This design was run with a modified .lib file in place of the original IHP SG13G2 PDK's. Gate delays, capacitances and power were changed (see the excerpt below), so these are not the results of the original IHP SG13G2. The PDK's .lef, .gds and wire RC files are unchanged.

===== src/rtl/pipe_hazard_ctrl.sv =====
// pipe_hazard_ctrl -- hazard and stall controller for a 5-stage in-order pipeline.
//
// Resolves three pipeline events in fixed priority:
//   1. Data-memory wait (mem_block): freeze every stage until dm_ready.
//   2. Taken branch/jump in EX: redirect the PC and flush IF/ID and ID/EX.
//   3. Load-use hazard: hold PC and IF/ID for one cycle and inject a bubble.
// A two-state FSM (RUN / MEM_WAIT) tracks an outstanding memory access. If the
// access waits WAIT_LIMIT cycles, it is abandoned and mem_err is raised. mem_err
// stays set until reset. All outputs other than the registered state are
// combinational from the state and the current inputs.
//
// Parameters:
//   WAIT_LIMIT  maximum MEM_WAIT cycles before a timeout (>= 1)
//   CNT_W       width of the performance counters
//
// Ports:
//   clk, reset                     clock; asynchronous active-high reset
//   dec_rs1_ad/dec_rs2_ad          ID source register addresses
//   dec_rs1_read/dec_rs2_read      ID instruction reads rs1 / rs2
//   ex_rd_ad/ex_rdEn/ex_DMread     EX destination, write enable, load flag
//   ex_branch_taken                taken branch/jump resolved in EX
//   mem_access/dm_req/dm_ready     MEM-stage data-memory handshake
//   pc_en .. mem_wb_en             stage register enables
//   if_id_flush/id_ex_flush        stage flushes
//   pc_redirect                    PC takes the branch target
//   rf_we_gate                     register-file write gate
//   mem_err                        sticky memory timeout flag
//   stall_cnt/flush_cnt            performance counters
//
// Configuration macro:
//   HAZ_PERF_CNT_EN  enables saturating stall/flush counters. When the macro is
//                    not defined, both counters read as zero.

module pipe_hazard_ctrl #(
  parameter int unsigned WAIT_LIMIT = 15,
  parameter int unsigned CNT_W      = 16
) (
  input  logic             clk,
  input  logic             reset,
  input  logic [4:0]       dec_rs1_ad,
  input  logic [4:0]       dec_rs2_ad,
  input  logic             dec_rs1_read,
  input  logic             dec_rs2_read,
  input  logic [4:0]       ex_rd_ad,
  input  logic             ex_rdEn,
  input  logic             ex_DMread,
  input  logic             ex_branch_taken,
  input  logic             mem_access,
  output logic             dm_req,
  input  logic             dm_ready,
  output logic             pc_en,
  output logic             if_id_en,
  output logic             id_ex_en,
  output logic             ex_mem_en,
  output logic             mem_wb_en,
  output logic             if_id_flush,
  output logic             id_ex_flush,
  output logic             pc_redirect,
  output logic             rf_we_gate,
  output logic             mem_err,
  output logic [CNT_W-1:0] stall_cnt,
  output logic [CNT_W-1:0] flush_cnt
);

  // The wait counter holds 0 .. WAIT_LIMIT-1. The timeout fires on its last value.
  localparam int unsigned    WC_W    = (WAIT_LIMIT < 2) ? 1 : $clog2(WAIT_LIMIT);
  localparam logic [WC_W-1:0] WC_LAST = WC_W'(WAIT_LIMIT - 1);

  typedef enum logic [0:0] {
    ST_RUN      = 1'b0,
    ST_MEM_WAIT = 1'b1
  } state_t;

  state_t          r_state;
  state_t          w_state_nxt;
  logic [WC_W-1:0] r_wait_cnt;
  logic            r_mem_err;
  logic            r_abandon;
  logic            w_rs1_hit;
  logic            w_rs2_hit;
  logic            w_load_use;
  logic            w_mem_block;
  logic            w_timeout;

  assign w_rs1_hit  = dec_rs1_read & (dec_rs1_ad == ex_rd_ad);
  assign w_rs2_hit  = dec_rs2_read & (dec_rs2_ad == ex_rd_ad);
  assign w_load_use = ex_DMread & ex_rdEn & (ex_rd_ad != 5'd0) & (w_rs1_hit | w_rs2_hit);

  // r_abandon marks the single release cycle after a timeout. During that cycle
  // the stalled access is dropped, so it must not block the pipeline again.
  assign w_mem_block = mem_access & ~dm_ready & ~r_abandon;

  assign mem_err = r_mem_err;

  // Next-state logic, memory request and timeout detection
  always_comb begin
    w_state_nxt = r_state;
    w_timeout   = 1'b0;
    dm_req      = 1'b0;
    if (reset) begin
      w_state_nxt = ST_RUN;
      dm_req      = 1'b0;
    end else begin
      case (r_state)
        ST_RUN: begin
          dm_req = mem_access & ~r_abandon;
          if (w_mem_block) begin
            w_state_nxt = ST_MEM_WAIT;
          end else begin
            w_state_nxt = ST_RUN;
          end
        end
        ST_MEM_WAIT: begin
          dm_req = 1'b1;
          if (w_mem_block) begin
            if (r_wait_cnt == WC_LAST) begin
              w_timeout   = 1'b1;
              w_state_nxt = ST_RUN;
            end else begin
              w_state_nxt = ST_MEM_WAIT;
            end
          end else begin
            // dm_ready: release in this same cycle
            w_state_nxt = ST_RUN;
          end
        end
        default: begin
          w_state_nxt = ST_RUN;
          dm_req      = 1'b0;
        end
      endcase
    end
  end

  // Stage enables, flushes and write gate in priority mem_block > branch > load-use
  always_comb begin
    pc_en       = 1'b1;
    if_id_en    = 1'b1;
    id_ex_en    = 1'b1;
    ex_mem_en   = 1'b1;
    mem_wb_en   = 1'b1;
    if_id_flush = 1'b0;
    id_ex_flush = 1'b0;
    pc_redirect = 1'b0;
    rf_we_gate  = 1'b1;
    if (reset) begin
      rf_we_gate = 1'b0;
    end else if (w_mem_block) begin
      // Branch and load-use wait for the release cycle.
      pc_en      = 1'b0;
      if_id_en   = 1'b0;
      id_ex_en   = 1'b0;
      ex_mem_en  = 1'b0;
      mem_wb_en  = 1'b0;
      rf_we_gate = 1'b0;
    end else if (ex_branch_taken) begin
      pc_redirect = 1'b1;
      if_id_flush = 1'b1;
      id_ex_flush = 1'b1;
    end else if (w_load_use) begin
      // One-cycle bubble. The dependent instruction then gets the load data
      // through forwarding.
      pc_en       = 1'b0;
      if_id_en    = 1'b0;
      id_ex_flush = 1'b1;
    end else begin
      pc_en = 1'b1;
    end
  end

  // State register, wait counter, sticky error and post-timeout release flag
  always_ff @(posedge clk or posedge reset) begin
    if (reset) begin
      r_state    <= ST_RUN;
      r_wait_cnt <= {WC_W{1'b0}};
      r_mem_err  <= 1'b0;
      r_abandon  <= 1'b0;
    end else begin
      r_state   <= w_state_nxt;
      r_mem_err <= r_mem_err | w_timeout;
      r_abandon <= w_timeout;
      // Clearing outside MEM_WAIT makes every entry start from zero.
      if ((r_state == ST_MEM_WAIT) && (w_state_nxt == ST_MEM_WAIT)) begin
        r_wait_cnt <= r_wait_cnt + WC_W'(1);
      end else begin
        r_wait_cnt <= {WC_W{1'b0}};
      end
    end
  end

`ifdef HAZ_PERF_CNT_EN
  logic [CNT_W-1:0] r_stall_cnt;
  logic [CNT_W-1:0] r_flush_cnt;

  assign stall_cnt = r_stall_cnt;
  assign flush_cnt = r_flush_cnt;

  // Saturating counters of stall cycles (pc_en low) and flush cycles
  always_ff @(posedge clk or posedge reset) begin
    if (reset) begin
      r_stall_cnt <= {CNT_W{1'b0}};
      r_flush_cnt <= {CNT_W{1'b0}};
    end else begin
      if (!pc_en && (r_stall_cnt != {CNT_W{1'b1}})) begin
        r_stall_cnt <= r_stall_cnt + CNT_W'(1);
      end else begin
        r_stall_cnt <= r_stall_cnt;
      end
      if (if_id_flush && (r_flush_cnt != {CNT_W{1'b1}})) begin
        r_flush_cnt <= r_flush_cnt + CNT_W'(1);
      end else begin
        r_flush_cnt <= r_flush_cnt;
      end
    end
  end
`else
  assign stall_cnt = {CNT_W{1'b0}};
  assign flush_cnt = {CNT_W{1'b0}};
`endif

endmodule


===== config.mk =====
export PLATFORM = ihp-sg13g2
export DESIGN_NAME = pipe_hazard_ctrl
export DESIGN_NICKNAME = d
export VERILOG_FILES = /design/src/rtl/pipe_hazard_ctrl.sv
export SDC_FILE = /design/constraint.sdc
export NUM_CORES = 1
export LEC_CHECK = 0
export BUFFER_PORTS_ARGS = -buffer_cell sg13g2_buf_1
export CAP_MARGIN = 20
export CORE_AREA = 20 20 83 86
export CTS_CLUSTER_SIZE = 8
export DETAILED_ROUTE_END_ITERATION = 8
export DIE_AREA = 0 0 103 106
export GPL_TIMING_DRIVEN = 0
export LIB_FILES = /design/modified/sg13g2_stdcell_typ_1p20V_25C.lib
export PLACE_DENSITY_LB_ADDON = 0.2
export SYNTH_ARGS = -nofsm -noshare
export SYNTH_HDL_FRONTEND = slang
export SYNTH_SLANG_ARGS = --single-unit

===== constraint.sdc =====
create_clock -name clk -period 0.89 [get_ports clk]
set_clock_uncertainty 0.05 [all_clocks]
set_input_delay 0.089 -clock clk [delete_from_list [all_inputs] [get_ports clk]]
set_output_delay 0.089 -clock clk [all_outputs]
set_load 0.01 [all_outputs]

===== ihp-sg13g2_excerpts/config.mk =====
# Some lines of ihp-sg13g2/config.mk
# The design's config.mk overrides what is set with ?=.
export DONT_USE_CELLS += \
sg13g2_lgcp_1 \
sg13g2_sighold \
sg13g2_slgcp_1 \
sg13g2_dfrbp_2
export IO_PLACER_V ?= Metal2
export IO_PLACER_H ?= Metal3
export MIN_ROUTING_LAYER    ?= Metal2
export MAX_ROUTING_LAYER    ?= Metal5

===== ihp-sg13g2_excerpts/tech.lef =====
# Some lines of ihp-sg13g2/lef/sg13g2_tech.lef
LAYER Metal2
  TYPE ROUTING ;
  DIRECTION VERTICAL ;
  PITCH 0.48 ;
  WIDTH 0.20 ;
END Metal2
LAYER Metal3
  TYPE ROUTING ;
  DIRECTION HORIZONTAL ;
  PITCH 0.42 ;
  WIDTH 0.20 ;
END Metal3
LAYER Metal4
  TYPE ROUTING ;
  DIRECTION VERTICAL ;
  PITCH 0.48 ;
  WIDTH 0.20 ;
END Metal4
LAYER Metal5
  TYPE ROUTING ;
  DIRECTION HORIZONTAL ;
  PITCH 0.42 ;
  WIDTH 0.20 ;
END Metal5
# Some lines of ihp-sg13g2/lef/sg13g2_stdcell.lef
SITE CoreSite
  CLASS CORE ;
  SIZE 0.48 BY 3.78 ;
END CoreSite

===== ihp-sg13g2_excerpts/setRC.tcl =====
# Some lines of ihp-sg13g2/setRC.tcl
# kohm/um and pF/um, for estimates until the routed wires are extracted.
set_layer_rc -layer Metal2 -resistance 2.53519E-03 -capacitance 1.69121E-04
set_layer_rc -layer Metal3 -resistance 1.54329E-03 -capacitance 1.82832E-04
set_layer_rc -layer Metal4 -resistance 6.31424E-04 -capacitance 1.66454E-04
set_layer_rc -layer Metal5 -resistance 6.84051E-04 -capacitance 8.57431E-05
set_wire_rc -signal -resistance 2.07259E-03 -capacitance 1.73072E-04
set_wire_rc -clock -resistance 2.48603E-03 -capacitance 1.44812E-04

===== ihp-sg13g2_excerpts/modified/cells.lib =====
/* modified .lib: these are not the original PDK's values */
/* An excerpt, not the whole library; the values are the modified ones that the flow read. It holds,
   for a selection of cell families, the type with the most instances after synthesis of the first
   run. It also covers part of the worst setup path after layout of the first run. Delay tables are
   given for some arcs of that path, cut to the rows and columns near its slews and loads. The other
   tables are samples, cut to their first index points. Everything else is left out. */
/* /design/modified/sg13g2_stdcell_typ_1p20V_25C.lib (modified) */
library (sg13g2_stdcell_typ_1p20V_25C) {
  delay_model : table_lookup;
  capacitive_load_unit (1,pf);
  leakage_power_unit : "1pW";
  time_unit : "1ns";
  voltage_unit : "1V";
  nom_voltage : 1.2;
  power_lut_template (POWER_7x7ds1) {
    variable_1 : input_transition_time;
    variable_2 : total_output_net_capacitance;
  }
  lu_table_template (TIMING_DELAY_7x7ds1) {
    variable_1 : input_net_transition;
    variable_2 : total_output_net_capacitance;
  }
  power_lut_template (passive_POWER_7x1ds1) {
    variable_1 : input_transition_time;
  }
  cell (sg13g2_a21oi_1) {
    area : 9.072;
    cell_leakage_power : 188.887;
    pin (Y) {
      direction : "output";
      function : "!((A1*A2)+B1)";
      max_capacitance : 0.3;
      timing () {
        related_pin : "A1";
        timing_sense : negative_unate;
        timing_type : combinational;
        cell_rise (TIMING_DELAY_7x7ds1) {
          index_1 ("0.0186, 0.0966, 0.174");
          index_2 ("0.001, 0.0234");
          values ( \
            "0.0389355, 0.148323", \
            "0.0602977, 0.175264", \
            "0.0719914, 0.197915" \
          );
        }
      }
    }
    pin (A1) {
      direction : "input";
      capacitance : 0.0029235;
    }
    pin (A2) {
      direction : "input";
      capacitance : 0.00295801;
    }
    pin (B1) {
      direction : "input";
      capacitance : 0.00279194;
    }
  }
  cell (sg13g2_and2_1) {
    area : 9.072;
    cell_leakage_power : 251.826;
    pin (X) {
      direction : "output";
      function : "(A*B)";
      max_capacitance : 0.3;
      timing () {
        related_pin : "B";
        timing_sense : positive_unate;
        timing_type : combinational;
        cell_fall (TIMING_DELAY_7x7ds1) {
          index_1 ("0.0186, 0.0966");
          index_2 ("0.001, 0.0234, 0.039");
          values ( \
            "0.058987, 0.113246, 0.146897", \
            "0.0934713, 0.148816, 0.182605" \
          );
        }
      }
    }
    pin (A) {
      direction : "input";
      capacitance : 0.00239001;
    }
    pin (B) {
      direction : "input";
      capacitance : 0.00238395;
    }
  }
  cell (sg13g2_buf_1) {
    area : 7.2576;
    cell_leakage_power : 126.865;
    pin (X) {
      direction : "output";
      function : "A";
      max_capacitance : 0.3;
      internal_power () {
        related_pin : "A";
        rise_power (POWER_7x7ds1) {
          index_1 ("0.0186, 0.0966");
          index_2 ("0.001, 0.0234");
          values ( \
            "0.00502869, 0.00538949", \
            "0.00478988, 0.00508562" \
          );
        }
      }
    }
    pin (A) {
      direction : "input";
      capacitance : 0.00203705;
    }
  }
  cell (sg13g2_buf_2) {
    area : 9.072;
    pin (X) {
      direction : "output";
      function : "A";
      max_capacitance : 0.6;
      timing () {
        related_pin : "A";
        timing_sense : positive_unate;
        timing_type : combinational;
        cell_fall (TIMING_DELAY_7x7ds1) {
          index_1 ("0.0186, 0.0966");
          index_2 ("0.001, 0.0468, 0.078");
          values ( \
            "0.065321, 0.131148, 0.168745", \
            "0.104142, 0.171359, 0.209048" \
          );
        }
      }
    }
    pin (A) {
      direction : "input";
      capacitance : 0.00235733;
    }
  }
  cell (sg13g2_dfrbpq_1) {
    area : 48.9888;
    cell_leakage_power : 964.875;
    pin (Q) {
      direction : "output";
      function : "IQ";
      max_capacitance : 0.3;
      timing () {
        related_pin : "CLK";
        timing_sense : non_unate;
        timing_type : rising_edge;
        cell_fall (TIMING_DELAY_7x7ds1) {
          index_1 ("0.0186, 0.0966");
          index_2 ("0.001, 0.0234, 0.039");
          values ( \
            "0.21137, 0.286492, 0.333911", \
            "0.262895, 0.338189, 0.385796" \
          );
        }
      }
    }
    pin (CLK) {
      direction : "input";
      capacitance : 0.00321283;
      internal_power () {
        rise_power (passive_POWER_7x1ds1) {
          index_1 ("0.0186, 0.0966, 0.174");
          values ( \
            "0.0134771, 0.0130058, 0.013038" \
          );
        }
      }
    }
    pin (D) {
      direction : "input";
      capacitance : 0.00164676;
    }
    pin (RESET_B) {
      direction : "input";
      capacitance : 0.00590053;
    }
    ff (IQ,IQN) {
      clear : "RESET_B'";
      clocked_on : "CLK";
      next_state : "D";
    }
  }
  cell (sg13g2_inv_1) {
    area : 5.4432;
    cell_leakage_power : 120.336;
    pin (Y) {
      direction : "output";
      function : "!(A)";
      max_capacitance : 0.3;
      timing () {
        related_pin : "A";
        timing_sense : negative_unate;
        timing_type : combinational;
        cell_rise (TIMING_DELAY_7x7ds1) {
          index_1 ("0.0186, 0.0966");
          index_2 ("0.001, 0.0234");
          values ( \
            "0.0277623, 0.114611", \
            "0.0537751, 0.171962" \
          );
        }
      }
    }
    pin (A) {
      direction : "input";
      capacitance : 0.00252336;
    }
  }
  cell (sg13g2_nand2_1) {
    area : 7.2576;
    cell_leakage_power : 108.869;
    pin (Y) {
      direction : "output";
      function : "!(A*B)";
      max_capacitance : 0.3;
    }
    pin (A) {
      direction : "input";
      capacitance : 0.00328996;
    }
    pin (B) {
      direction : "input";
      capacitance : 0.00339506;
    }
  }
  cell (sg13g2_nand2b_2) {
    area : 14.5152;
    pin (Y) {
      direction : "output";
      function : "!(!A_N*B)";
      max_capacitance : 0.6;
      timing () {
        related_pin : "A_N";
        timing_sense : positive_unate;
        timing_type : combinational;
        cell_fall (TIMING_DELAY_7x7ds1) {
          index_1 ("0.0186, 0.0966, 0.174");
          index_2 ("0.001, 0.0468, 0.078");
          values ( \
            "0.0901086, 0.201409, 0.272822", \
            "0.130954, 0.242495, 0.314", \
            "0.158937, 0.271851, 0.343381" \
          );
        }
      }
    }
    pin (A_N) {
      direction : "input";
      capacitance : 0.00250764;
    }
    pin (B) {
      direction : "input";
      capacitance : 0.00640185;
    }
  }
  cell (sg13g2_nor2_1) {
    area : 7.2576;
    cell_leakage_power : 117.751;
    pin (Y) {
      direction : "output";
      function : "!(A+B)";
      max_capacitance : 0.3;
    }
    pin (A) {
      direction : "input";
      capacitance : 0.00340556;
    }
    pin (B) {
      direction : "input";
      capacitance : 0.00326935;
    }
  }
  cell (sg13g2_nor2_2) {
    area : 10.8864;
    pin (Y) {
      direction : "output";
      function : "!(A+B)";
      max_capacitance : 0.3;
      timing () {
        related_pin : "B";
        timing_sense : negative_unate;
        timing_type : combinational;
        cell_rise (TIMING_DELAY_7x7ds1) {
          index_1 ("0.0186, 0.0966, 0.174");
          index_2 ("0.001, 0.0234, 0.039");
          values ( \
            "0.0236063, 0.0754811, 0.110181", \
            "0.0392045, 0.101264, 0.136743", \
            "0.047231, 0.122826, 0.161443" \
          );
        }
        cell_fall (TIMING_DELAY_7x7ds1) {
          index_1 ("0.0186, 0.0966");
          index_2 ("0.001, 0.0234");
          values ( \
            "0.0150154, 0.0361839", \
            "0.0293613, 0.0661578" \
          );
        }
      }
    }
    pin (A) {
      direction : "input";
      capacitance : 0.00649972;
    }
    pin (B) {
      direction : "input";
      capacitance : 0.00627684;
    }
  }
  cell (sg13g2_o21ai_1) {
    area : 9.072;
    cell_leakage_power : 212.755;
    pin (Y) {
      direction : "output";
      function : "!((A1+A2)*B1)";
      max_capacitance : 0.3;
      timing () {
        related_pin : "A1";
        timing_sense : negative_unate;
        timing_type : combinational;
        cell_rise (TIMING_DELAY_7x7ds1) {
          index_1 ("0.0186, 0.0966");
          index_2 ("0.001, 0.0234, 0.039");
          values ( \
            "0.0888992, 0.297424, 0.440209", \
            "0.126813, 0.340523, 0.483684" \
          );
        }
      }
    }
    pin (A1) {
      direction : "input";
      capacitance : 0.00310183;
    }
    pin (A2) {
      direction : "input";
      capacitance : 0.00307335;
    }
    pin (B1) {
      direction : "input";
      capacitance : 0.00295286;
    }
  }
  cell (sg13g2_or4_2) {
    area : 16.3296;
    cell_leakage_power : 289.144;
    pin (X) {
      direction : "output";
      function : "(A+B+C+D)";
      max_capacitance : 0.6;
      timing () {
        related_pin : "A";
        timing_sense : positive_unate;
        timing_type : combinational;
        cell_rise (TIMING_DELAY_7x7ds1) {
          index_1 ("0.0186, 0.0966");
          index_2 ("0.001, 0.0468");
          values ( \
            "0.0652805, 0.128803", \
            "0.103403, 0.167136" \
          );
        }
      }
    }
    pin (A) {
      direction : "input";
      capacitance : 0.00264496;
    }
    pin (B) {
      direction : "input";
      capacitance : 0.00256998;
    }
    pin (C) {
      direction : "input";
      capacitance : 0.0025374;
    }
    pin (D) {
      direction : "input";
      capacitance : 0.0024494;
    }
  }
  cell (sg13g2_tielo) {
    area : 7.2576;
    cell_leakage_power : 121.481;
    pin (L_LO) {
      direction : "output";
      function : "0";
    }
  }
  cell (sg13g2_xor2_1) {
    area : 14.5152;
    cell_leakage_power : 221.78;
    pin (X) {
      direction : "output";
      function : "(A^B)";
      max_capacitance : 0.3;
      timing () {
        related_pin : "A";
        timing_sense : non_unate;
        timing_type : combinational;
        cell_rise (TIMING_DELAY_7x7ds1) {
          index_1 ("0.0186, 0.0966, 0.174");
          index_2 ("0.001, 0.0234, 0.039");
          values ( \
            "0.0681224, 0.221174, 0.325998", \
            "0.101314, 0.25957, 0.364735", \
            "0.121626, 0.291891, 0.397937" \
          );
        }
      }
      internal_power () {
        related_pin : "B";
        rise_power (POWER_7x7ds1) {
          index_1 ("0.0186, 0.0966, 0.174");
          index_2 ("0.001, 0.0234");
          values ( \
            "0.00786684, 0.00740331", \
            "0.00709535, 0.0070339", \
            "0.00692304, 0.00694649" \
          );
        }
      }
    }
    pin (A) {
      direction : "input";
      capacitance : 0.00746885;
    }
    pin (B) {
      direction : "input";
      capacitance : 0.00667629;
    }
  }
}

# results with the modified .lib
# Use of the excerpt's cells after synthesis of the first run
[synth_cell_usage] lib_cell="buf_1" n=36 total_area_um2=261.3
[synth_cell_usage] lib_cell="xor2_1" n=9 total_area_um2=130.6
[synth_cell_usage] lib_cell="dfrbpq_1" n=7 total_area_um2=342.9
[synth_cell_usage] lib_cell="nor2_1" n=6 total_area_um2=43.5
[synth_cell_usage] lib_cell="and2_1" n=5 total_area_um2=45.4
[synth_cell_usage] lib_cell="inv_1" n=5 total_area_um2=27.2
[synth_cell_usage] lib_cell="nand2_1" n=4 total_area_um2=29.0
[synth_cell_usage] lib_cell="a21oi_1" n=2 total_area_um2=18.1
[synth_cell_usage] lib_cell="o21ai_1" n=2 total_area_um2=18.1
[synth_cell_usage] lib_cell="or4_2" n=1 total_area_um2=16.3
[synth_cell_usage] lib_cell="tielo" n=1 total_area_um2=7.3
[synth_cell_usage] lib_cell="other types (9)" n=15 total_area_um2=177.8
[synth_cell_usage] lib_cell="all cells" n=93 total_area_um2=1117.6

# Slew, load and delay along the final worst setup path of the first run
# Extracted parasitics: loads include the wires, and delays are computed at the effective capacitance, not at the whole load.
[layout_path_start] path_type="register to output" launch_clock_arrival_ns=0.1633
[layout_arcs] lib_cell="dfrbpq_1" pins="CLK->Q" edges="rise->fall" input_wire_delay_ns=0.0000 input_transition_ns=0.0533 output_load_pF=0.0040 arc_delay_ns=0.2443 t_out_ns=0.4076
[layout_arcs] lib_cell="nand2b_2" pins="A_N->Y" edges="fall->fall" input_wire_delay_ns=0.0000 input_transition_ns=0.0307 output_load_pF=0.0125 arc_delay_ns=0.1244 t_out_ns=0.5321
[layout_arcs] lib_cell="buf_2" pins="A->X" edges="fall->fall" input_wire_delay_ns=0.0001 input_transition_ns=0.0562 output_load_pF=0.0085 arc_delay_ns=0.0949 t_out_ns=0.6271
[layout_arcs] lib_cell="nor2_2" pins="B->Y" edges="fall->rise" input_wire_delay_ns=0.0001 input_transition_ns=0.0289 output_load_pF=0.0175 arc_delay_ns=0.0647 t_out_ns=0.6918
[layout_arcs] lib_cell="nor2_2" pins="B->Y" edges="rise->fall" input_wire_delay_ns=0.0002 input_transition_ns=0.0681 output_load_pF=0.0076 arc_delay_ns=0.0332 t_out_ns=0.7252
[layout_arcs] lib_cell="and2_1" pins="B->X" edges="fall->fall" input_wire_delay_ns=0.0001 input_transition_ns=0.0364 output_load_pF=0.0055 arc_delay_ns=0.0778 t_out_ns=0.8031
[layout_arcs] lib_cell="buf_2" pins="A->X" edges="fall->fall" input_wire_delay_ns=0.0000 input_transition_ns=0.0270 output_load_pF=0.0151 arc_delay_ns=0.0897 t_out_ns=0.8928
[layout_path_end] t_arrival_ns=0.8930 required_time_ns=0.7510 path_slack_ns=-0.1420

# results with the modified .lib
==> flow_metrics.env, run 1 <==
export IMPL_area_growth_pct=58.44
export IMPL_syn_instance_count=93
export IMPL_nWellTaps=0
export IMPL_core_sq_um=3774
export IMPL_initialDrtViolationCount=17
export IMPL_metal3_length_um=1330
export IMPL_drive_gt1_share_pct=20.83
export IMPL_status="finished with violations"
export IMPL_worstSetupPathType="reg -> out"
export IMPL_routedWlPerCell_um=20.23
export IMPL_worst_pin_slew_ps=294.9
export IMPL_worstSetupStartpointType="flip-flop"
export IMPL_p_seq_share_pct=59.4
export IMPL_drv_fanout=0
export IMPL_post_dp_hpwl_um=2880
export IMPL_final_cells=168
export IMPL_grt_ovfl_total=0
export IMPL_totalPowerFinal_mw=0.8768
export IMPL_place_congestion=0.5777
export IMPL_worstPathArrival_ps=890
export IMPL_seq_area_frac_synth_pct=30.68
export IMPL_cts_hold_buf=0
export IMPL_p_leak_nw=257.6
export IMPL_vias=652
export IMPL_swShare_pct=20.91
export IMPL_n_antenna_cell=0
export IMPL_grt_pass1_wl_um=5068
export IMPL_grt_pass1_vias=740
export IMPL_hold_path_class="in -> reg"
export IMPL_track_usage_pct=4.431
export IMPL_slew_headroom_pct=88.24
export IMPL_switchingPower_mw=0.1833
export IMPL_initial_core_util_pct=29.62
export IMPL_regArea_sq_um=344.7
export IMPL_synth_seq_cells=7
export IMPL_crit_required_ps=750
export IMPL_clock_sinks=7
export IMPL_io_buffers=34
export IMPL_fillers=246
export IMPL_tritoncts="done"
export IMPL_grt_max_degree=8
export IMPL_via_per_inst=3.881
export IMPL_yosysWarningCount=1
export IMPL_slew_viol_final=0
export IMPL_die_area_sq_um=10920
export IMPL_h_tree_depth=1
export IMPL_pwr_share_comb_pct=21.2
export IMPL_fp_dieW_um=103
export IMPL_place_inst=158
export IMPL_maxCapViolCount=0
export IMPL_cts_buffers=3
export IMPL_hold_viol=0
export IMPL_failed_checks="negative setup slack"
export IMPL_ant_nets=0
export IMPL_final_net_count=193
export IMPL_antenna_found_initial=0
export IMPL_dr_wl_metal4_um=23
export IMPL_drcViolationCount=0
export IMPL_p_int_mw=0.6933
export IMPL_min_period_ps=1032
export IMPL_fmax_mhz=969.0
export IMPL_ys_types=20
export IMPL_placed_cell_area_sq_um=1589
export IMPL_setup_viol=16
export IMPL_dp_slack_ps=-155.4
export IMPL_worstSkewPairLatency_ps=160
export IMPL_fin_crit_sh_pct=116.0
export IMPL_finalInstanceArea_sq_um=1771
export IMPL_clock_root_buffer="buf_2"
export IMPL_clkPwrFrac_pct=19.5
export IMPL_worst_slack_ps=-142.0
export IMPL_die_y_um=106
export IMPL_path_clk_slew_ps=50
export IMPL_row_count=16
export IMPL_cts_buffer_depth=2
export IMPL_drt_wl_total_um=3398
export IMPL_ioPinCount=67
export IMPL_multi_input_area_sq_um=528.0
export IMPL_peakVddDrop_uv=3025
export IMPL_rsz0062_at_grt="true"
export IMPL_metal2_length_um=2043
export IMPL_cp_end_kind="primary output"
export IMPL_syn_area_per_cell_sq_um=12.02
export IMPL_crit_path_max_fanout=3
export IMPL_powerDensity_nw_per_um2=495.2
export IMPL_drtPass1Iterations=4
export IMPL_syn_area_sq_um=1118
## cells in the mapped netlist
| library cell | count | share of area, % |
|---|---|---|
| buf_1 | 36 | 23 |
| xor2_1 | 9 | 12 |
| dfrbpq_1 | 7 | 31 |
| nor2_1 | 6 | 3.9 |
| and2_1 | 5 | 4.1 |
| inv_1 | 5 | 2.4 |
| nand2_1 | 4 | 2.6 |
| nor3_1 | 4 | 3.2 |
| xnor2_1 | 3 | 3.9 |
| a21oi_1 | 2 | 1.6 |
| nor4_1 | 2 | 1.9 |
| o21ai_1 | 2 | 1.6 |
| a22oi_1 | 1 | 0.97 |
| nand2b_1 | 1 | 0.81 |
| nor2b_1 | 1 | 0.81 |
| nor3_2 | 1 | 1.5 |
| nor4_2 | 1 | 1.9 |
| or2_1 | 1 | 0.81 |
| or4_2 | 1 | 1.5 |
| tielo | 1 | 0.65 |
## worst max-delay path, stage by stage, from the launching register on
cell and delay (ps):
dfrbpq_1 240, nand2b_2 120, buf_2 90, nor2_2 60, nor2_2 30, and2_1 80
buf_2 90
## worst paths after layout
path | end | slack [ps] | cells after the start | from
setup / recovery | id_ex_flush | -140 | 6 | r_abandon
hold / removal | r_abandon | 210 | 4 | dm_ready
setup reg to reg | r_wait_cnt[1] | -130 | 6 | r_abandon
hold reg to reg | mem_err | 330 | 1 | mem_err
max in group asynchronous | r_wait_cnt[2] | 200 | 2 | reset
min in group asynchronous | r_abandon | 560 | 2 | reset
## metrics by stage
stage | util [%] | setup TNS (ps) | hold WS, ps
after floorplan | - | 0 | 157.3
after global placement | 42.12 | -492.1 | 277.7
after detailed placement | 42.12 | -562.7 | 282.6
after CTS | 45.91 | -1539 | 197.7
after global routing | 46.92 | -2353 | 230.9
final | 46.92 | -1360 | 213.2
## cells by family after synthesis
| logic type | count (synthesis) | share of synthesized area (%) |
|---|---|---|
| flops | 7 | 30.68 |
| simple gates | 27 | 23.05 |
| compound gates | 5 | 4.218 |
| buf+inv | 41 | 25.81 |
| other cells | 1 | 0.6494 |
| xor+xnor | 12 | 15.58 |
## layer usage
layer   GRT usage [%]  vias to the layer above  share of wire (%)
Metal3          6.254                        4                 39
Metal1              -                      382                  -
Metal2          12.41                      266                 60
Metal4              0                        0               0.68
Metal5              0                        -                  0
## cells in the final DEF, fill, tap and decap left out, drive strengths merged
cell type  synthesis  layout
inv                5       5
xnor2              3       3
xor2               9       9
nand2              4       4
tielo              1      32
a22oi              1       1
or2                1       1
and2               5       5
nor2b              1       1
buf               36      80
o21ai              2       2
nor3               5       5
a21oi              2       2
or4                1       1
nor2               6       6
dfrbpq             7       7
nand2b             1       1
nor4               3       3
## state kept, by name, indices dropped and copies added (netlist names)
| register | cells |
|---|---|
| r_abandon | 1 |
| r_state | 1 |
| r_wait_cnt | 4 |
| mem_err | 1 |
## layout make-up
class	instances	share of cell area (%)
flip-flops and latches	7	19.47
clock buffers	4	2.357
tie cells	32	13.11
plain buffers	36	14.86
repair buffers	40	18.75
inverters	5	1.639
multi-input cells	44	29.82
## power by group through the flow
stage,clock (mW),sequential [mW],combinational [mW]
final,0.171,0.520,0.186
after global routing,0.187,0.519,0.208
after CTS,0.174,0.520,0.168
after detailed placement,0,0.528,0.155
after global placement,0,0.528,0.154
after floorplan,0,0.528,0.106
## what timing repair did
action / in CTS / in global routing
setup buffers: 7 / 1
pin swaps: 8 / 8
setup endpoints to repair: 15 / 17
cloned: 0 / 0
gates resized for setup: 20 / 9
(Power assumes the default switching activity.)
==> inputs of run 2 (changes only) <==
--- a/config.mk
+++ b/config.mk
@@ -13,7 +13,6 @@
 export DIE_AREA = 0 0 103 106
 export GPL_TIMING_DRIVEN = 0
 export LIB_FILES = /design/modified/sg13g2_stdcell_typ_1p20V_25C.lib
-export PLACE_DENSITY_LB_ADDON = 0.2
 export SYNTH_ARGS = -nofsm -noshare
 export SYNTH_HDL_FRONTEND = slang
 export SYNTH_SLANG_ARGS = --single-unit
# results with the modified .lib
==> run 2 against run 1 <==
Core utilization fell by 0.48 points. The run still ends with negative setup slack unresolved. Critical endpoint is now pc_en. Hold slack got worse by 25 ps. Worst setup slack got worse by 27 ps.
==> flow_metrics.env, run 2 (same netlist as run 1, synthesis figures left out) <==
export IMPL_grt_pass1_wl_um=4953
export IMPL_failed_checks="negative setup slack"
export IMPL_drive_gt1_share_pct=17.86
export IMPL_cts_buffers=3
export IMPL_crit_required_ps=750
export IMPL_n_antenna_cell=0
export IMPL_worst_pin_slew_ps=296.0
export IMPL_r2r_end="r_wait_cnt[2]"
export IMPL_die_y_um=106
export IMPL_worst_slack_ps=-169.1
export IMPL_grt_pass1_vias=699
export IMPL_h_tree_depth=1
export IMPL_final_common_cell="buf_1"
export IMPL_maxCapViolCount=0
export IMPL_initialDrtViolationCount=25
export IMPL_fmax_mhz=944.2
export IMPL_slew_viol_final=0
export IMPL_worstSetupStartpointType="flip-flop"
export IMPL_reg2reg_depth=6
export IMPL_final_net_count=193
export IMPL_dr_wl_metal4_um=38
export IMPL_clock_root_buffer="buf_2"
export IMPL_cts_hold_buf=0
export IMPL_crit_path_max_fanout=3
export IMPL_multi_input_area_sq_um=513.5
export IMPL_worstSetupPathType="reg -> out"
export IMPL_rsz0062_at_grt="true"
export IMPL_cts_buffer_depth=2
export IMPL_status="finished with violations"
export IMPL_antenna_found_initial=0
export IMPL_max_stage_delay_ps=240
export IMPL_metal2_length_um=1919
export IMPL_routedWlPerCell_um=20.35
export IMPL_initial_core_util_pct=29.62
export IMPL_io_buffers=34
export IMPL_peakVddDrop_uv=1333
export IMPL_drcViolationCount=0
export IMPL_critPathCapture="pc_en"
export IMPL_place_congestion=0.5988
export IMPL_fp_dieW_um=103
export IMPL_track_usage_pct=4.383
export IMPL_drv_fanout=0
export IMPL_fin_crit_sh_pct=119.0
export IMPL_via_per_inst=3.720
export IMPL_slew_headroom_pct=88.20
export IMPL_area_growth_pct=56.82
export IMPL_post_dp_hpwl_um=2943
export IMPL_clock_sinks=7
export IMPL_ant_nets=0
export IMPL_powerDensity_nw_per_um2=505.1
export IMPL_grt_max_degree=8
export IMPL_p_leak_nw=260.5
export IMPL_nWellTaps=0
export IMPL_largest_reg_flops=4
export IMPL_ioPinCount=67
export IMPL_core_sq_um=3774
export IMPL_grt_ovfl_total=0
export IMPL_final_cell_mix="buf_1, tielo, buf_2"
export IMPL_highest_layer="Metal4"
export IMPL_regArea_sq_um=346.6
export IMPL_tritoncts="done"
export IMPL_path_clk_slew_ps=60
export IMPL_top_register="r_wait_cnt"
export IMPL_min_period_ps=1059
export IMPL_drtPass1Iterations=3
export IMPL_hold_path_class="in -> reg"
export IMPL_fillers=249
export IMPL_cp_cell_sequence="nand2b_2 > nor3_2 > buf_1 > nor2_1 > buf_1 > buf_2"
export IMPL_vias=625
export IMPL_r2r_start="r_abandon"
export IMPL_final_util_pct=46.44
export IMPL_slowest_stage="dfrbpq_1"
export IMPL_setup_viol=14
export IMPL_worstPathArrival_ps=920
export IMPL_drt_wl_total_um=3419
export IMPL_dp_slack_ps=-144.0
export IMPL_worstSkewPairLatency_ps=170
export IMPL_row_count=16
export IMPL_hold_viol=0
export IMPL_reg2reg_slack_ps=-120
export IMPL_cp_end_kind="primary output"
export IMPL_startpoint="r_abandon"
export IMPL_metal3_length_um=1461
export IMPL_die_area_sq_um=10920
export IMPL_crit_top_cell="buf_1"
## run 2: cell count changes in the layout (fill, tap and decap cells not counted)
cell	before	now
dfrbpq_2	1	2
nor2_1	2	5
nand2_1	3	2
nor2_2	4	1
nand2_2	1	2
dfrbpq_1	6	5
buf_1	60	63
nor3_1	1	2
buf_2	18	15
nor3_2	4	3
## run 2: layout make-up
class / count / share of cell area, %
buffer: 36 / 14.91
multi-input combinational: 44 / 29.30
clock buffer: 4 / 2.381
timing repair buffer: 40 / 18.74
inverter: 5 / 1.656
tie: 32 / 13.25
sequential: 7 / 19.77
## run 2: power breakdown
part           total, mW  internal [mW]  switching, mW
clock              0.181         0.0941         0.0865
combinational      0.185         0.0787          0.106
sequential         0.520          0.518        0.00136
total              0.885          0.691          0.194
## run 2: how the worst min path moves through the flow
stage,from,endpoint,cells past startpoint
after global placement,dm_ready,r_state,3
after detailed placement,dm_ready,r_state,3
after CTS,dm_ready,r_state,4
after global routing,dm_ready,r_state,4
final,dm_ready,r_state,4
after floorplan,reset,dm_req,1
## run 2: routing by layer
metal,global-route usage (%),up-vias
Metal5,0,-
Metal2,11.36,237
Metal4,0,0
Metal1,-,382
Metal3,6.847,6
## run 2: per-stage QoR
step	hold slack (ps)	power [mW]	TNS (ps)	cells	cell area, sq um
3_3_place_gp	271.4	0.6813	-460.4	158	1589
2_1_floorplan	157.3	0.6339	0	124	1343
5_1_grt	197.3	0.9180	-2322	168	1753
4_1_cts	181.0	0.8724	-1702	168	1727
3_5_place_dp	277.4	0.6853	-591.5	158	1589
6_report	188.1	0.8852	-1503	168	1753
## run 2: repair_timing
item	in CTS	in global routing
setup buffers	6	1
resized for setup	16	8
endpoints found under the setup margin	15	17
cloned	0	0
pin swaps	7	2
## run 2: critical path: cells and delay by family, from the launching register on
family	cells	cell delay (ps)
buf+inv	3	250
flops	1	240
simple gates	3	250
==> inputs of run 3 (changes only) <==
==> constraint.sdc (replaced) <==
create_clock -name clk -period 0.9 [get_ports clk]
set_clock_uncertainty 0.05 [all_clocks]
set_input_delay 0.18 -clock clk [delete_from_list [all_inputs] [get_ports clk]]
set_output_delay 0.18 -clock clk [all_outputs]
set_load 0.01 [all_outputs]
# results with the modified .lib
==> run 3 against run 2 <==
The run still ends with negative setup slack unresolved. Critical path type is now in -> out. Sequential power shrank 0.8%. Core utilization is 5.1 points higher. First-iteration DRC count is 24% lower. Clock power is 8% lower.
==> flow_metrics.env, run 3 (same netlist as run 1, synthesis figures left out) <==
export IMPL_final_common_cell="buf_1"
export IMPL_cp_end_kind="primary output"
export IMPL_crit_path_max_fanout=3
export IMPL_crit_top_cell="o21ai_1"
export IMPL_tritoncts="done"
export IMPL_n_antenna_cell=0
export IMPL_max_stage_delay_ps=210
export IMPL_via_per_inst=3.708
export IMPL_min_from="mem_err"
export IMPL_antenna_found_initial=0
export IMPL_top_register="r_wait_cnt"
export IMPL_holdWs_ps=328.2
export IMPL_area_growth_pct=74.03
export IMPL_worst_pin_slew_ps=293.4
export IMPL_setup_viol=17
export IMPL_drv_fanout=0
export IMPL_drcViolationCount=0
export IMPL_status="finished with violations"
export IMPL_slew_viol_final=0
export IMPL_hold_viol=0
export IMPL_min_period_ps=1142
export IMPL_cts_buffer_depth=2
export IMPL_placed_cell_area_sq_um=1589
export IMPL_worstSetupStartpointType="primary input"
export IMPL_io_buffers=34
export IMPL_post_dp_hpwl_um=2976
export IMPL_ioPinCount=67
export IMPL_slowest_stage="or4_2"
export IMPL_rsz0062_at_grt="true"
export IMPL_peakVddDrop_uv=2728
export IMPL_fin_crit_sh_pct=126.9
export IMPL_failed_checks="negative setup slack"
export IMPL_powerDensity_nw_per_um2=461.8
export IMPL_fmax_mhz=875.5
export IMPL_crit_required_ps=670
export IMPL_drive_gt1_share_pct=23.21
export IMPL_h_tree_depth=1
export IMPL_cts_hold_buf=0
export IMPL_crit_family="compound AO/OA/AOI/OAI gates"
export IMPL_place_congestion=0.5901
export IMPL_maxCapViolCount=0
export IMPL_largest_reg_flops=4
export IMPL_grt_pass1_wl_um=5270
export IMPL_initialDrtViolationCount=19
export IMPL_path_clk_slew_ps=50
export IMPL_die_y_um=106
export IMPL_cp_cell_sequence="buf_16 > or4_2 > o21ai_1 > o21ai_1 > and2_1 > buf_2"
export IMPL_clock_sinks=7
export IMPL_track_usage_pct=4.633
export IMPL_clock_root_buffer="buf_2"
export IMPL_die_area_sq_um=10920
export IMPL_worst_slack_ps=-242.2
export IMPL_initial_core_util_pct=29.62
export IMPL_grt_ovfl_total=0
export IMPL_ant_nets=0
export IMPL_worstSetupPathType="in -> out"
export IMPL_worstSkewPairLatency_ps=160
export IMPL_critical_path_buf_inv_count=2
export IMPL_reg2reg_depth=7
export IMPL_fp_dieW_um=103
export IMPL_drt_wl_total_um=3455
export IMPL_worstPathArrival_ps=910
export IMPL_finalInstanceArea_sq_um=1945
export IMPL_grt_pass1_vias=734
export IMPL_cp_depth=6
export IMPL_drtPass1Iterations=3
export IMPL_routedWlPerCell_um=20.57
export IMPL_core_sq_um=3774
export IMPL_min_path_cells=1
export IMPL_final_net_count=193
export IMPL_p_leak_nw=245.5
export IMPL_cts_buffers=3
export IMPL_r2r_start="r_abandon"
export IMPL_grt_max_degree=8
export IMPL_vias=623
export IMPL_row_count=16
export IMPL_slew_headroom_pct=88.30
export IMPL_hold_path_class="reg -> reg"
export IMPL_nWellTaps=0
export IMPL_final_cell_mix="buf_1, tielo, buf_2"
export IMPL_startpoint="ex_rd_ad[1]"
[run 3: worst paths after layout]
path                       slack, ps            end
setup / recovery                -240    id_ex_flush
hold / removal                   330        mem_err
setup reg to reg                -160  r_wait_cnt[2]
hold reg to reg                  330        mem_err
max in group asynchronous        100  r_wait_cnt[1]
min in group asynchronous        670      r_abandon
[run 3: where the power goes]
group / internal (mW) / switching [mW]
combinational: 0.112 / 0.104
sequential: 0.514 / 0.00143
clock: 0.0928 / 0.0738
total: 0.719 / 0.179
[run 3: cell type report]
cell class                      instances  area, sq um
Fill cell                             225         1829
Buffer                                 36        261.3
Clock buffer                            4        41.73
Multi-Input combinational cell         44        518.9
Timing Repair Buffer                   40        515.3
Inverter                                5        30.84
Sequential cell                         7        344.7
Tie cell                               32        232.2
[run 3: what timing repair did]
item,4_1_cts,5_1_grt
cloned,0,0
setup buffers,7,3
pin swaps,17,5
setup endpoints to repair,15,17
gates resized for setup,30,12
[run 3: layer usage]
| metal | vias up | GRT usage (%) | wire length [um] |
|---|---|---|---|
| Metal5 | - | 0 | 0 |
| Metal3 | 6 | 6.550 | 1268 |
| Metal4 | 0 | 0.04598 | 21 |
| Metal2 | 237 | 12.92 | 2165 |
| Metal1 | 380 | - | - |
[run 3: worst register-to-register path: stages, from the launching register on]
cell and delay (ps):
dfrbpq_1 240, nand2b_2 140, nor3_2 100, buf_1 100, buf_2 80, nor2b_2 90, nand2_2 80, nor2_1 40
[run 3: stage by stage]
step | total power [mW] | cells | setup TNS [ps] | setup slack, ps | util (%)
6_report | 0.8983 | 168 | -2617 | -242.2 | 51.54
5_1_grt | 0.9405 | 168 | -3847 | -342.4 | 51.54
4_1_cts | 0.8752 | 166 | -2414 | -243.3 | 48.75
3_5_place_dp | 0.6774 | 158 | -1435 | -306.7 | 42.12
3_3_place_gp | 0.6748 | 158 | -1173 | -289.7 | 42.12
2_1_floorplan | 0.6268 | 124 | -147.8 | -90.28 | -
